$ cat src/rtl/hazard_unit_pkg.sv
// Shared types for the pipeline hazard controller: FSM state, control bundle
// and the stall/flush priority resolution used in RUN and on a MEMWAIT release.
package hazard_unit_pkg;

    typedef enum logic [1:0] {RUN, MEMWAIT, HALTED} hazard_state_t;

    localparam logic [1:0] REGSEL_LOAD = 2'b11;

    typedef struct packed {
        logic pc_en;
        logic en_fd;
        logic en_de;
        logic en_em;
        logic en_mw;
        logic flush_fd;
        logic flush_de;
        logic flush_em;
    } hazard_ctl_t;

    localparam hazard_ctl_t CTL_HOLD  = hazard_ctl_t'(8'b00000_000);
    localparam hazard_ctl_t CTL_RESET = hazard_ctl_t'(8'b00000_111);
    localparam hazard_ctl_t CTL_GO    = hazard_ctl_t'(8'b11111_000);

    // Branch flush outranks the load-use bubble: the hazarding DE instruction is squashed anyway.
    function automatic hazard_ctl_t resolve_ctl(input logic brtaken, input logic bubble,
                                                input logic ihit, input logic jump);
        hazard_ctl_t c;
        c = CTL_GO;
        if (brtaken) begin
            c.flush_fd = 1'b1;
            c.flush_de = 1'b1;
        end else if (bubble || !ihit) begin
            c.pc_en    = 1'b0;
            c.en_fd    = 1'b0;
            c.flush_de = 1'b1;
        end else if (jump) begin
            c.flush_fd = 1'b1;
        end
        return c;
    endfunction

endpackage

$ cat src/rtl/hazard_unit_if.sv
// Hazard controller bundle: decode/execute hazard inputs and latch/PC controls.
interface hazard_unit_if #(parameter int CNT_W = 16);
    logic             ihit, dhit;
    logic [4:0]       rs_de, rt_de;
    logic             usesRt_de, jr_de, jump_de;
    logic             brtaken_ex;
    logic             regWr_ex;
    logic [4:0]       regDst_ex;
    logic [1:0]       regSel_ex;
    logic             dREN_ex;
    logic             dREN_me, dWEN_me;
    logic             halt_wb;
    logic             pc_en, en_fd, en_de, en_em, en_mw;
    logic             flush_fd, flush_de, flush_em;
    logic             halted;
    logic [CNT_W-1:0] stall_cnt, flush_cnt;

    modport hu (
        input  ihit, dhit, rs_de, rt_de, usesRt_de, jr_de, jump_de, brtaken_ex,
               regWr_ex, regDst_ex, regSel_ex, dREN_ex, dREN_me, dWEN_me, halt_wb,
        output pc_en, en_fd, en_de, en_em, en_mw, flush_fd, flush_de, flush_em,
               halted, stall_cnt, flush_cnt
    );

    modport tb (
        output ihit, dhit, rs_de, rt_de, usesRt_de, jr_de, jump_de, brtaken_ex,
               regWr_ex, regDst_ex, regSel_ex, dREN_ex, dREN_me, dWEN_me, halt_wb,
        input  pc_en, en_fd, en_de, en_em, en_mw, flush_fd, flush_de, flush_em,
               halted, stall_cnt, flush_cnt
    );
endinterface

$ cat src/rtl/hazard_unit_sat_counter.sv
// Saturating up-counter for performance debug; holds at all-ones instead of wrapping.
module sat_counter #(parameter int W = 16) (
    input  logic         CLK,
    input  logic         RST,
    input  logic         inc,
    output logic [W-1:0] count
);
    logic [W-1:0] count_q, count_d;

    always_comb begin
        count_d = count_q;
        if (inc && (count_q != '1))
            count_d = count_q + W'(1);
    end

    always_ff @(posedge CLK) begin
        if (RST) count_q <= '0;
        else     count_q <= count_d;
    end

    assign count = count_q;
endmodule

$ cat src/rtl/hazard_unit.sv
// Stall/flush controller for the five-stage pipeline: load-use and JR-after-load
// bubbles, memory wait states, control-flow flushes and halt.
module hazard_unit
    import hazard_unit_pkg::*;
#(
    parameter int CNT_W = 16
) (
    input logic       CLK,
    input logic       RST,
    hazard_unit_if.hu hif
);
    hazard_state_t state_q, state_d;
    hazard_ctl_t   ctl;
    logic          halted_o;
    logic          dmem_miss, prod_ok, lu_haz, jr_haz;
    logic          stall_inc, flush_inc;
    logic [CNT_W-1:0] stall_cnt, flush_cnt;

    assign dmem_miss = (hif.dREN_me | hif.dWEN_me) & ~hif.dhit;
    assign prod_ok   = hif.regWr_ex & (hif.regDst_ex != 5'd0);
    assign lu_haz    = prod_ok & hif.dREN_ex &
                       ((hif.regDst_ex == hif.rs_de) |
                        (hif.usesRt_de & (hif.regDst_ex == hif.rt_de)));
    assign jr_haz    = hif.jr_de & prod_ok & (hif.regSel_ex == REGSEL_LOAD) &
                       (hif.regDst_ex == hif.rs_de);

    always_ff @(posedge CLK) begin
        if (RST) state_q <= RUN;
        else     state_q <= state_d;
    end

    always_comb begin
        state_d = state_q;
        unique case (state_q)
            RUN: begin
                if (hif.halt_wb)   state_d = HALTED;
                else if (dmem_miss) state_d = MEMWAIT;
            end
            MEMWAIT: if (hif.dhit) state_d = RUN;
            HALTED:  state_d = HALTED;
            default: state_d = RUN;
        endcase
    end

    // Halt and an outstanding data miss freeze everything; otherwise the shared priority chain decides.
    always_comb begin
        ctl      = CTL_HOLD;
        halted_o = 1'b0;
        if (RST) begin
            ctl = CTL_RESET;
        end else begin
            unique case (state_q)
                RUN: begin
                    if (!hif.halt_wb && !dmem_miss)
                        ctl = resolve_ctl(hif.brtaken_ex, lu_haz | jr_haz, hif.ihit, hif.jump_de);
                end
                MEMWAIT: begin
                    if (hif.dhit)
                        ctl = resolve_ctl(hif.brtaken_ex, lu_haz | jr_haz, hif.ihit, hif.jump_de);
                end
                HALTED:  halted_o = 1'b1;
                default: ctl = CTL_HOLD;
            endcase
        end
    end

    assign stall_inc = ~RST & ~ctl.pc_en & (state_q != HALTED);
    assign flush_inc = ~RST & ctl.flush_fd;

    sat_counter #(.W(CNT_W)) u_stall_cnt (.CLK(CLK), .RST(RST), .inc(stall_inc), .count(stall_cnt));
    sat_counter #(.W(CNT_W)) u_flush_cnt (.CLK(CLK), .RST(RST), .inc(flush_inc), .count(flush_cnt));

    assign hif.pc_en     = ctl.pc_en;
    assign hif.en_fd     = ctl.en_fd;
    assign hif.en_de     = ctl.en_de;
    assign hif.en_em     = ctl.en_em;
    assign hif.en_mw     = ctl.en_mw;
    assign hif.flush_fd  = ctl.flush_fd;
    assign hif.flush_de  = ctl.flush_de;
    assign hif.flush_em  = ctl.flush_em;
    assign hif.halted    = halted_o;
    assign hif.stall_cnt = stall_cnt;
    assign hif.flush_cnt = flush_cnt;
endmodule

$ cat src/flat_wrapper.sv
// flat-port wrapper written by rule: the top's interface ports become plain ports
module hazard_unit_flat import hazard_unit_pkg::*;
#(
    parameter int CNT_W = 16
)
  (CLK, RST, hif_ihit, hif_dhit, hif_rs_de, hif_rt_de, hif_usesRt_de, hif_jr_de, hif_jump_de, hif_brtaken_ex, hif_regWr_ex, hif_regDst_ex, hif_regSel_ex, hif_dREN_ex, hif_dREN_me, hif_dWEN_me, hif_halt_wb, hif_pc_en, hif_en_fd, hif_en_de, hif_en_em, hif_en_mw, hif_flush_fd, hif_flush_de, hif_flush_em, hif_halted, hif_stall_cnt, hif_flush_cnt);
  hazard_unit_if #(.CNT_W(CNT_W)) hif_i ();
  input logic CLK;
  input logic RST;
  input wire logic [$bits(hif_i.ihit)-1:0] hif_ihit;
  input wire logic [$bits(hif_i.dhit)-1:0] hif_dhit;
  input wire logic [$bits(hif_i.rs_de)-1:0] hif_rs_de;
  input wire logic [$bits(hif_i.rt_de)-1:0] hif_rt_de;
  input wire logic [$bits(hif_i.usesRt_de)-1:0] hif_usesRt_de;
  input wire logic [$bits(hif_i.jr_de)-1:0] hif_jr_de;
  input wire logic [$bits(hif_i.jump_de)-1:0] hif_jump_de;
  input wire logic [$bits(hif_i.brtaken_ex)-1:0] hif_brtaken_ex;
  input wire logic [$bits(hif_i.regWr_ex)-1:0] hif_regWr_ex;
  input wire logic [$bits(hif_i.regDst_ex)-1:0] hif_regDst_ex;
  input wire logic [$bits(hif_i.regSel_ex)-1:0] hif_regSel_ex;
  input wire logic [$bits(hif_i.dREN_ex)-1:0] hif_dREN_ex;
  input wire logic [$bits(hif_i.dREN_me)-1:0] hif_dREN_me;
  input wire logic [$bits(hif_i.dWEN_me)-1:0] hif_dWEN_me;
  input wire logic [$bits(hif_i.halt_wb)-1:0] hif_halt_wb;
  output wire logic [$bits(hif_i.pc_en)-1:0] hif_pc_en;
  output wire logic [$bits(hif_i.en_fd)-1:0] hif_en_fd;
  output wire logic [$bits(hif_i.en_de)-1:0] hif_en_de;
  output wire logic [$bits(hif_i.en_em)-1:0] hif_en_em;
  output wire logic [$bits(hif_i.en_mw)-1:0] hif_en_mw;
  output wire logic [$bits(hif_i.flush_fd)-1:0] hif_flush_fd;
  output wire logic [$bits(hif_i.flush_de)-1:0] hif_flush_de;
  output wire logic [$bits(hif_i.flush_em)-1:0] hif_flush_em;
  output wire logic [$bits(hif_i.halted)-1:0] hif_halted;
  output wire logic [$bits(hif_i.stall_cnt)-1:0] hif_stall_cnt;
  output wire logic [$bits(hif_i.flush_cnt)-1:0] hif_flush_cnt;
  assign hif_i.ihit = hif_ihit;
  assign hif_i.dhit = hif_dhit;
  assign hif_i.rs_de = hif_rs_de;
  assign hif_i.rt_de = hif_rt_de;
  assign hif_i.usesRt_de = hif_usesRt_de;
  assign hif_i.jr_de = hif_jr_de;
  assign hif_i.jump_de = hif_jump_de;
  assign hif_i.brtaken_ex = hif_brtaken_ex;
  assign hif_i.regWr_ex = hif_regWr_ex;
  assign hif_i.regDst_ex = hif_regDst_ex;
  assign hif_i.regSel_ex = hif_regSel_ex;
  assign hif_i.dREN_ex = hif_dREN_ex;
  assign hif_i.dREN_me = hif_dREN_me;
  assign hif_i.dWEN_me = hif_dWEN_me;
  assign hif_i.halt_wb = hif_halt_wb;
  assign hif_pc_en = hif_i.pc_en;
  assign hif_en_fd = hif_i.en_fd;
  assign hif_en_de = hif_i.en_de;
  assign hif_en_em = hif_i.en_em;
  assign hif_en_mw = hif_i.en_mw;
  assign hif_flush_fd = hif_i.flush_fd;
  assign hif_flush_de = hif_i.flush_de;
  assign hif_flush_em = hif_i.flush_em;
  assign hif_halted = hif_i.halted;
  assign hif_stall_cnt = hif_i.stall_cnt;
  assign hif_flush_cnt = hif_i.flush_cnt;
  hazard_unit #(.CNT_W(CNT_W)) u_core (.CLK(CLK), .RST(RST), .hif(hif_i));
endmodule
$ cat config.mk
export PLATFORM = ihp-sg13g2
export DESIGN_NAME = hazard_unit_flat
export DESIGN_NICKNAME = d
export VERILOG_FILES = /design/src/rtl/hazard_unit_pkg.sv /design/src/rtl/hazard_unit_if.sv /design/src/rtl/hazard_unit_sat_counter.sv /design/src/rtl/hazard_unit.sv /design/src/flat_wrapper.sv
export SDC_FILE = /design/constraint.sdc
export NUM_CORES = 1
export LEC_CHECK = 0
export BUFFER_PORTS_ARGS = -buffer_cell sg13g2_buf_4
export CORE_MARGIN = 20
export CORE_UTILIZATION = 35
export CTS_CLUSTER_DIAMETER = 200
export DETAILED_ROUTE_END_ITERATION = 8
export GPL_TIMING_DRIVEN = 0
export PLACE_DENSITY = 0.57
export SLEW_MARGIN = 20
export SYNTH_ARGS = -nofsm -noshare
export SYNTH_HDL_FRONTEND = slang
export SYNTH_SLANG_ARGS = --single-unit
$ cat constraint.sdc
create_clock -name CLK -period 1.45 [get_ports CLK]
set_input_delay 0.2175 -clock CLK [delete_from_list [all_inputs] [get_ports CLK]]
set_output_delay 0.2175 -clock CLK [all_outputs]
set_load 0.02 [all_outputs]
==> impl_metrics.ini, run 1 <==
[run_status]
status = complete, but fails checks
violations = setup timing

[worst_setup_path]
end_kind = output pin
cp.arrival_ps = 1360
start_kind = flip-flop
path_max_fanout = 5
crit_type = flip-flop to output pin
cp.required_ps = 1230

[final_layout]
nNetsFinal = 457
stdcell_count = 431
drive_gt1_frac = 0.285
final_cell_area_mm2 = 0.00607
syn2layout_area_growth_pct = 47.9
n_antenna_cell = 0

[clock_tree]
cts_buffer_depth = 2
cts_tree = built
clkTransAtPathRegs_ps = 40
htree_levels = 3
clockRootBuffer = buf_4
clk_latency_ps = 220
cts_buffers = 9
clock_sinks = 34

[timing]
hold_viol = 0
setup_viol = 17
drv_fanout = 0
tightest_slew_ps = 232
rsz0062_at_grt = true
hold_ws_ps = 135
post-route-period-util = 1.09
fmax_mhz = 633
slew_viol_final = 0
fin_crit_ps = 1580
max_slew_margin = 0.907
finalWorstSetupSlack_ps = -129
final.setup_skew_ps = 5.73

[floorplanning]
die_area_mm2 = 0.0220
fp.dieW_um = 148
rows = 27
num_io_pins = 71
tap_cells = 0
die_h_um = 148
coreArea_mm2 = 0.0110
start_util = 0.372

[synthesis]
synth.cells.most_frequent = 34 x dfrbpq_1, 29 x a21oi_1, 24 x inv_1, 24 x nor2_1, 21 x o21ai_1
syn-cell-area_mm2 = 0.00410
synthDistinctLibCells = 30
yosysMostFrequentCell = dfrbpq_1
synth_top_cells_by_area = dfrbpq_1 41%, a21oi_1 6.4%, mux2_1 5.3%, o21ai_1 4.6%, or3_1 4.3%
netlist_instances = 280
ys_warn_count = 1
ys_ff_latch = 34
synth-main-ff-cell = dfrbpq_1
synth_top_area_frac = 0.406
yosys.area.top_type = dfrbpq_1
ys_seq_area_frac = 0.406
syn_avg_cell_area_um2 = 14.7

[place]
dpl-instance-area_mm2 = 0.00542
place_inst = 393
port_buffers = 69
gp_congestion = 0.499
hpwl_um = 7850
preCtsSetupSlack_ps = -411

[global_routing]
first_global_vias = 2343
antenna_found_initial = 0
grt_pass1_wl_um = 15500
grt_max_degree = 9
grt_overflow_total = 0
grt_usage = 0.0634

[drt]
wire_per_inst_um = 23.1
drt_wl_total_um = 9970
drt-vias-per-instance = 5.48
num_vias = 2360
firstDrtPassIters = 4
drc = 0
antenna_left = 0
drt-initial-drc-count = 157

[worst_hold_path]
hold_class = input port to flip-flop

[pwr]
ir_drop_mv = 3.27
pwr_density_cell_mw_per_mm2 = 333
leakage_nw = 344

[run]
cap_violations = 0
## layer usage
layer,vias up,wire length (um),global-route usage
Metal1,1269,-,-
Metal2,1047,5870,0.178
Metal3,44,3860,0.0867
Metal4,0,251,0
Metal5,-,0,0
## worst paths after layout
| check | startpoint | end | slack (ps) | cells after the start |
|---|---|---|---|---|
| hold reg to reg | u_core.u_stall_cnt.count[15] | u_core.u_stall_cnt.count[15] | 330 | 2 |
| setup reg to reg | u_core.state_q[0] | u_core.u_flush_cnt.count[12] | -120 | 13 |
| hold / removal | hif_dhit | u_core.state_q[0] | 140 | 2 |
| setup / recovery | u_core.state_q[0] | hif_flush_fd | -130 | 11 |
## critical path, cell delays in order (launching register included)
cell	delay (ps)
dfrbpq_2	190
buf_2	80
inv_2	30
a221oi_1	140
buf_2	130
and4_1	140
a221oi_1	80
buf_4	100
buf_8	80
buf_16	70
nand2_2	40
buf_8	80
## power by group
| group | total, W | internal, W | switching [W] |
|---|---|---|---|
| sequential | 0.00129 | 0.00128 | 0.0000101 |
| clock | 0.000480 | 0.000240 | 0.000240 |
| combinational | 0.000251 | 0.000131 | 0.000121 |
## timing repair
| action | 4_1_cts | 5_1_grt |
|---|---|---|
| setup buffers | 17 | 9 |
| hold buffers | 0 | 0 |
| gates resized for setup | 23 | 29 |
| pin swaps | 9 | 22 |
| endpoints found under the setup margin | 38 | 39 |
## cell families after synthesis
logic type	count (synthesis)	synth area share
AOI/OAI and AO/OA	59	0.141
xor gates and xnor gates	10	0.0354
buffers and inverters	43	0.0765
DFF	34	0.406
muxes	12	0.0531
other	1	0.00177
and+or+nand+nor	121	0.287
## flip-flops by register name, summed over array words and instances, names as in the netlist
register,count
u_core.state_q,2
u_core.u_stall_cnt.count,16
u_core.u_flush_cnt.count,16
## per-stage QoR
| step | TNS, ps | util | power, W |
|---|---|---|---|
| detailed placement | -9460 | 0.492 | 0.00151 |
| CTS | -851 | 0.529 | 0.00202 |
| finish | -1150 | 0.550 | 0.00202 |
| global placement | -6180 | 0.485 | 0.00150 |
| global route | -3770 | 0.550 | 0.00210 |
| floorplan | 0 | - | 0.00140 |
## cell type report
| type | count | area, um^2 |
|---|---|---|
| buffer | 17 | 187 |
| tie | 34 | 247 |
| timing repair buffer | 105 | 1430 |
| fill | 651 | 4960 |
| clock inverter | 6 | 32.7 |
| inverter | 24 | 134 |
| multi-input combinational | 202 | 2230 |
| sequential | 34 | 1670 |
| clock buffer | 9 | 131 |
## placed cells by master (no fill, tap or decap), types with 8 or more instances in the layout
cell,Yosys,final
buf_4,4,80
buf_1,14,34
tiehi,1,34
dfrbpq_1,34,33
inv_1,24,28
nor2_1,24,23
o21ai_1,21,21
nand2_1,17,15
a21oi_1,29,15
or3_1,14,14
a21oi_2,0,14
nand3_1,13,13
mux2_1,12,12
nor2b_1,10,10
xor2_1,9,9
buf_8,1,8
nand4_1,8,8
Power figures use the tool's default switching activity.
==> run 2: changes to the inputs <==
--- a/config.mk
+++ b/config.mk
@@ -10,7 +10,6 @@
 export CORE_UTILIZATION = 35
 export CTS_CLUSTER_DIAMETER = 200
 export DETAILED_ROUTE_END_ITERATION = 8
-export GPL_TIMING_DRIVEN = 0
 export PLACE_DENSITY = 0.57
 export SLEW_MARGIN = 20
 export SYNTH_ARGS = -nofsm -noshare
==> impl_metrics.ini, run 2 (synthesis gave the netlist of run 1 again) <==
[worst_setup_path]
cp.required_ps = 1230
end_kind = output pin
slowest_stage = dfrbpq_2
crit_type = flip-flop to output pin
crit_chain = or3_1 > a221oi_1 > buf_2 > and3_1 > a221oi_1 > buf_4 > nand2_2 > buf_8
start_kind = flip-flop
r2r_setup_slack_ps = 0
crit_top_cell = a221oi_1
cp.arrival_ps = 1260
path_max_fanout = 4
reg2regPathDepth = 10
worstReg2RegEnd = u_core.u_flush_cnt.count[6]
r2r-start = u_core.state_q[0]
cp_slowest_stage_delay_ps = 190

[worst_hold_path]
whs_path_depth = 2
min-delay-start = hif_dhit
hold_class = input port to flip-flop
holdPathEnd = u_core.state_q[0]

[timing]
setup_viol = 3
max_slew_margin = 0.916
slew_viol_final = 0
drv_fanout = 0
hold_ws_ps = 137
post-route-period-util = 1.02
tns_ps = -45.2
fin_crit_ps = 1470
final.setup_skew_ps = 6.16
tightest_slew_ps = 211
rsz0062_at_grt = true
finalWorstSetupSlack_ps = -23.7
fmax_mhz = 679
hold_viol = 0

[final_layout]
n_antenna_cell = 0
nNetsFinal = 452
drive_gt1_frac = 0.268
syn2layout_area_growth_pct = 43.4
fill_cells = 645
fin_util = 0.534
layout_common_cells = 85 x buf_4, 34 x tiehi, 33 x dfrbpq_1
final_common_cell = buf_4
stdcell_count = 426

[floorplanning]
rows = 27
die_area_mm2 = 0.0220
num_io_pins = 71
start_util = 0.372
tap_cells = 0
die_h_um = 148
fp.dieW_um = 148
coreArea_mm2 = 0.0110

[place]
place_inst = 402
hpwl_um = 7380
port_buffers = 70
gp_congestion = 0.487

[global_routing]
grt_pass1_wl_um = 14700
grt_max_degree = 9
antenna_found_initial = 0
grt_overflow_total = 0
grt_usage = 0.0599
first_global_vias = 2332

[pwr]
switching_share = 0.180
leakage_nw = 355
ir_drop_mv = 9.52
pwr-share-seq = 0.643
pwr_density_cell_mw_per_mm2 = 340
clock_power_share = 0.242
totalPowerFinal_w = 0.00200
intPower_w = 0.00164
power_frac_comb = 0.115
p_sw_w = 0.000360

[clock_tree]
clk_latency_ps = 230
cts_buffer_depth = 2
htree_levels = 3
cts_tree = built
cts_hold_buffers = 0
clockRootBuffer = buf_4
clkTransAtPathRegs_ps = 40
cts_buffers = 9
clock_sinks = 34

[run_status]
violations = setup timing
status = complete, but fails checks

[drt]
drc = 0
num_vias = 2236
drt_wl_total_um = 9200
drt-initial-drc-count = 138
wire_per_inst_um = 21.6
antenna_left = 0
drt-vias-per-instance = 5.25
firstDrtPassIters = 4

[run]
cap_violations = 0
==> run 2: final cells by class <==
class | instances | area (um^2) | share of cell area
Multi-Input combinational cell | 202 | 2200 | 0.373
Inverter | 24 | 132 | 0.0225
Tie cell | 34 | 247 | 0.0419
Clock buffer | 9 | 131 | 0.0222
Timing Repair Buffer | 117 | 1480 | 0.251
Clock inverter | 6 | 32.7 | 0.00555
Sequential cell | 34 | 1670 | 0.283
==> run 2: critical path, delay by kind of cell (launching register included) <==
family	cells	cell delay [ps]
DFF	1	190
buffers and inverters	3	330
AOI/OAI and AO/OA	2	230
and+or+nand+nor	3	290
==> run 2: timing repair <==
| action | CTS | global route |
|---|---|---|
| pin swaps | 3 | 11 |
| setup endpoints to repair | 18 | 38 |
| setup buffers | 2 | 7 |
| resized for setup | 10 | 13 |
==> run 2: worst max path at each step <==
stage,startpoint,endpoint,slack [ps],cells past startpoint
after floorplan,hif_dREN_me,u_core.u_flush_cnt.count[12],4,8
after global placement,hif_dREN_me,u_core.u_stall_cnt.count[7],-120,9
after detailed placement,hif_dREN_me,u_core.u_stall_cnt.count[7],-120,9
after CTS,u_core.state_q[0],hif_flush_fd,-50,8
after global routing,u_core.state_q[0],hif_flush_fd,-140,8
final,u_core.state_q[0],hif_flush_fd,-20,8
==> run 2: stage by stage <==
stage / cell area [um^2] / worst slack (ps)
finish: 5880 / -23.7
global placement: 5520 / -121
global route: 5880 / -144
floorplan: 4340 / 4.50
detailed placement: 5520 / -122
CTS: 5750 / -49.8
==> run 2: power groups by stage <==
stage	logic (W)	registers [W]	clock network, W
floorplan	0.0000976	0.00131	0
global placement	0.000210	0.00130	0
detailed placement	0.000210	0.00130	0
CTS	0.000217	0.00128	0.000505
global route	0.000253	0.00128	0.000547
finish	0.000230	0.00128	0.000483
==> run 2: metal layers <==
layer   GRT usage  part of all wire  routed length, um  vias up
Metal5          0                 0                  0        -
Metal2      0.163              0.59               5460      962
Metal3     0.0857              0.40               3640       20
Metal4          0             0.010                 94        0
Metal1          -                 -                  -     1254
==> run 3: changes to the inputs <==
--- a/config.mk
+++ b/config.mk
@@ -10,7 +10,7 @@
 export CORE_UTILIZATION = 35
 export CTS_CLUSTER_DIAMETER = 200
 export DETAILED_ROUTE_END_ITERATION = 8
-export PLACE_DENSITY = 0.57
+export PLACE_DENSITY = 0.55
 export SLEW_MARGIN = 20
 export SYNTH_ARGS = -nofsm -noshare
 export SYNTH_HDL_FRONTEND = slang
==> constraint.sdc (replaced) <==
create_clock -name CLK -period 1.54 [get_ports CLK]
set_input_delay 0.231 -clock CLK [delete_from_list [all_inputs] [get_ports CLK]]
set_output_delay 0.231 -clock CLK [all_outputs]
set_load 0.02 [all_outputs]
==> impl_metrics.ini, run 3 (synthesis gave the netlist of run 1 again) <==
[timing]
fmax_mhz = 649
tightest_slew_ps = 268
max_slew_margin = 0.893
slew_viol_final = 0
hold_viol = 0
post-route-period-util = 1.00
finalWorstSetupSlack_ps = -0.308
final.setup_skew_ps = 6.11
tns_ps = -0.308
drv_fanout = 0
rsz0062_at_grt = true
setup_viol = 1
fin_crit_ps = 1540

[pwr]
pwr_density_cell_mw_per_mm2 = 329
leakage_nw = 360
ir_drop_mv = 2.78

[worst_setup_path]
reg2regPathDepth = 10
crit_type = flip-flop to output pin
r2r_setup_slack_ps = -0.3
end_kind = output pin
worstReg2RegEnd = u_core.u_flush_cnt.count[12]
cp.required_ps = 1310
cp.arrival_ps = 1310
start_kind = flip-flop
r2r-start = u_core.state_q[0]
path_max_fanout = 4

[worst_hold_path]
holdPathEnd = u_core.state_q[0]
hold_class = input port to flip-flop
whs_path_depth = 2
min-delay-start = hif_dhit

[final_layout]
fill_cells = 672
final_common_cell = buf_4
nNetsFinal = 437
syn2layout_area_growth_pct = 38.7
layout_common_cells = 82 x buf_4, 34 x tiehi, 33 x dfrbpq_1
n_antenna_cell = 0
drive_gt1_frac = 0.246

[place]
preCtsSetupSlack_ps = -34.9
gp_congestion = 0.497
port_buffers = 70
hpwl_um = 7410

[clock_tree]
cts_buffer_depth = 2
cts_hold_buffers = 0
clk_latency_ps = 230
clkTransAtPathRegs_ps = 40
cts_tree = built
clock_sinks = 34
htree_levels = 3
clockRootBuffer = buf_4
cts_buffers = 9

[drt]
num_vias = 2183
drt-initial-drc-count = 113
drt_wl_total_um = 9090
firstDrtPassIters = 4
wire_per_inst_um = 22.1
drc = 0
drt-vias-per-instance = 5.31
antenna_left = 0

[floorplanning]
die_h_um = 148
coreArea_mm2 = 0.0110
tap_cells = 0
die_area_mm2 = 0.0220
rows = 27
start_util = 0.372
num_io_pins = 71
fp.dieW_um = 148

[global_routing]
first_global_vias = 2324
antenna_found_initial = 0
grt_usage = 0.0590
grt_pass1_wl_um = 14500
grt_max_degree = 9
grt_overflow_total = 0

[run_status]
status = complete, but fails checks
violations = setup timing

[run]
cap_violations = 0
[run 3: power breakdown]
| group | total (W) | internal [W] | switching, W |
|---|---|---|---|
| Combinational | 0.000207 | 0.000105 | 0.000102 |
| Sequential | 0.00121 | 0.00120 | 0.00000545 |
| Clock | 0.000456 | 0.000226 | 0.000230 |
| Total | 0.00187 | 0.00154 | 0.000337 |
[run 3: worst max path at each step]
stage	from	endpoint	slack, ps
CTS	u_core.state_q[0]	hif_flush_fd	-10
global route	u_core.state_q[0]	hif_flush_fd	-160
detailed placement	hif_dREN_me	u_core.u_flush_cnt.count[1]	-30
global placement	hif_dREN_me	u_core.u_stall_cnt.count[4]	-20
finish	u_core.state_q[0]	hif_flush_fd	-0.3
floorplan	hif_dREN_me	u_core.u_flush_cnt.count[12]	80
[run 3: stage by stage]
step | power (W) | hold slack (ps) | utilization | cell area (um^2) | cells
4_1_cts | 0.00188 | 141 | 0.509 | 5610 | 408
6_report | 0.00187 | 149 | 0.516 | 5690 | 411
3_3_place_gp | 0.00141 | 301 | 0.489 | 5390 | 389
2_1_floorplan | 0.00132 | 271 | - | 4340 | 313
5_1_grt | 0.00194 | 131 | 0.516 | 5690 | 411
3_5_place_dp | 0.00141 | 305 | 0.489 | 5390 | 389
[run 3: routing by layer]
| metal | track usage | vias up | routed length, um |
|---|---|---|---|
| Metal1 | - | 1222 | - |
| Metal3 | 0.0836 | 20 | 3540 |
| Metal4 | 0 | 0 | 67 |
| Metal2 | 0.162 | 941 | 5490 |
| Metal5 | 0 | - | 0 |
[run 3: repair_timing]
item,in CTS,in global routing
setup buffers,4,4
gates resized for setup,7,11
pin swaps,3,4
setup endpoints to repair,3,29
[run 3: critical path, cell delays in order, from the launching register on]
cell and delay, ps:
dfrbpq_2 190, or3_1 120, a221oi_1 230, buf_2 150, and3_1 120, a221oi_1 40
buf_4 110, nand2_2 40, buf_8 80
[run 3: area by class of cell]
| type | instances | area [um^2] | area share |
|---|---|---|---|
| clock inverter | 6 | 32.7 | 0.00574 |
| timing repair buffer | 102 | 1330 | 0.234 |
| multi-input combinational | 202 | 2150 | 0.377 |
| sequential | 34 | 1670 | 0.293 |
| clock buffer | 9 | 131 | 0.0230 |
| tie | 34 | 247 | 0.0434 |
| inverter | 24 | 134 | 0.0236 |
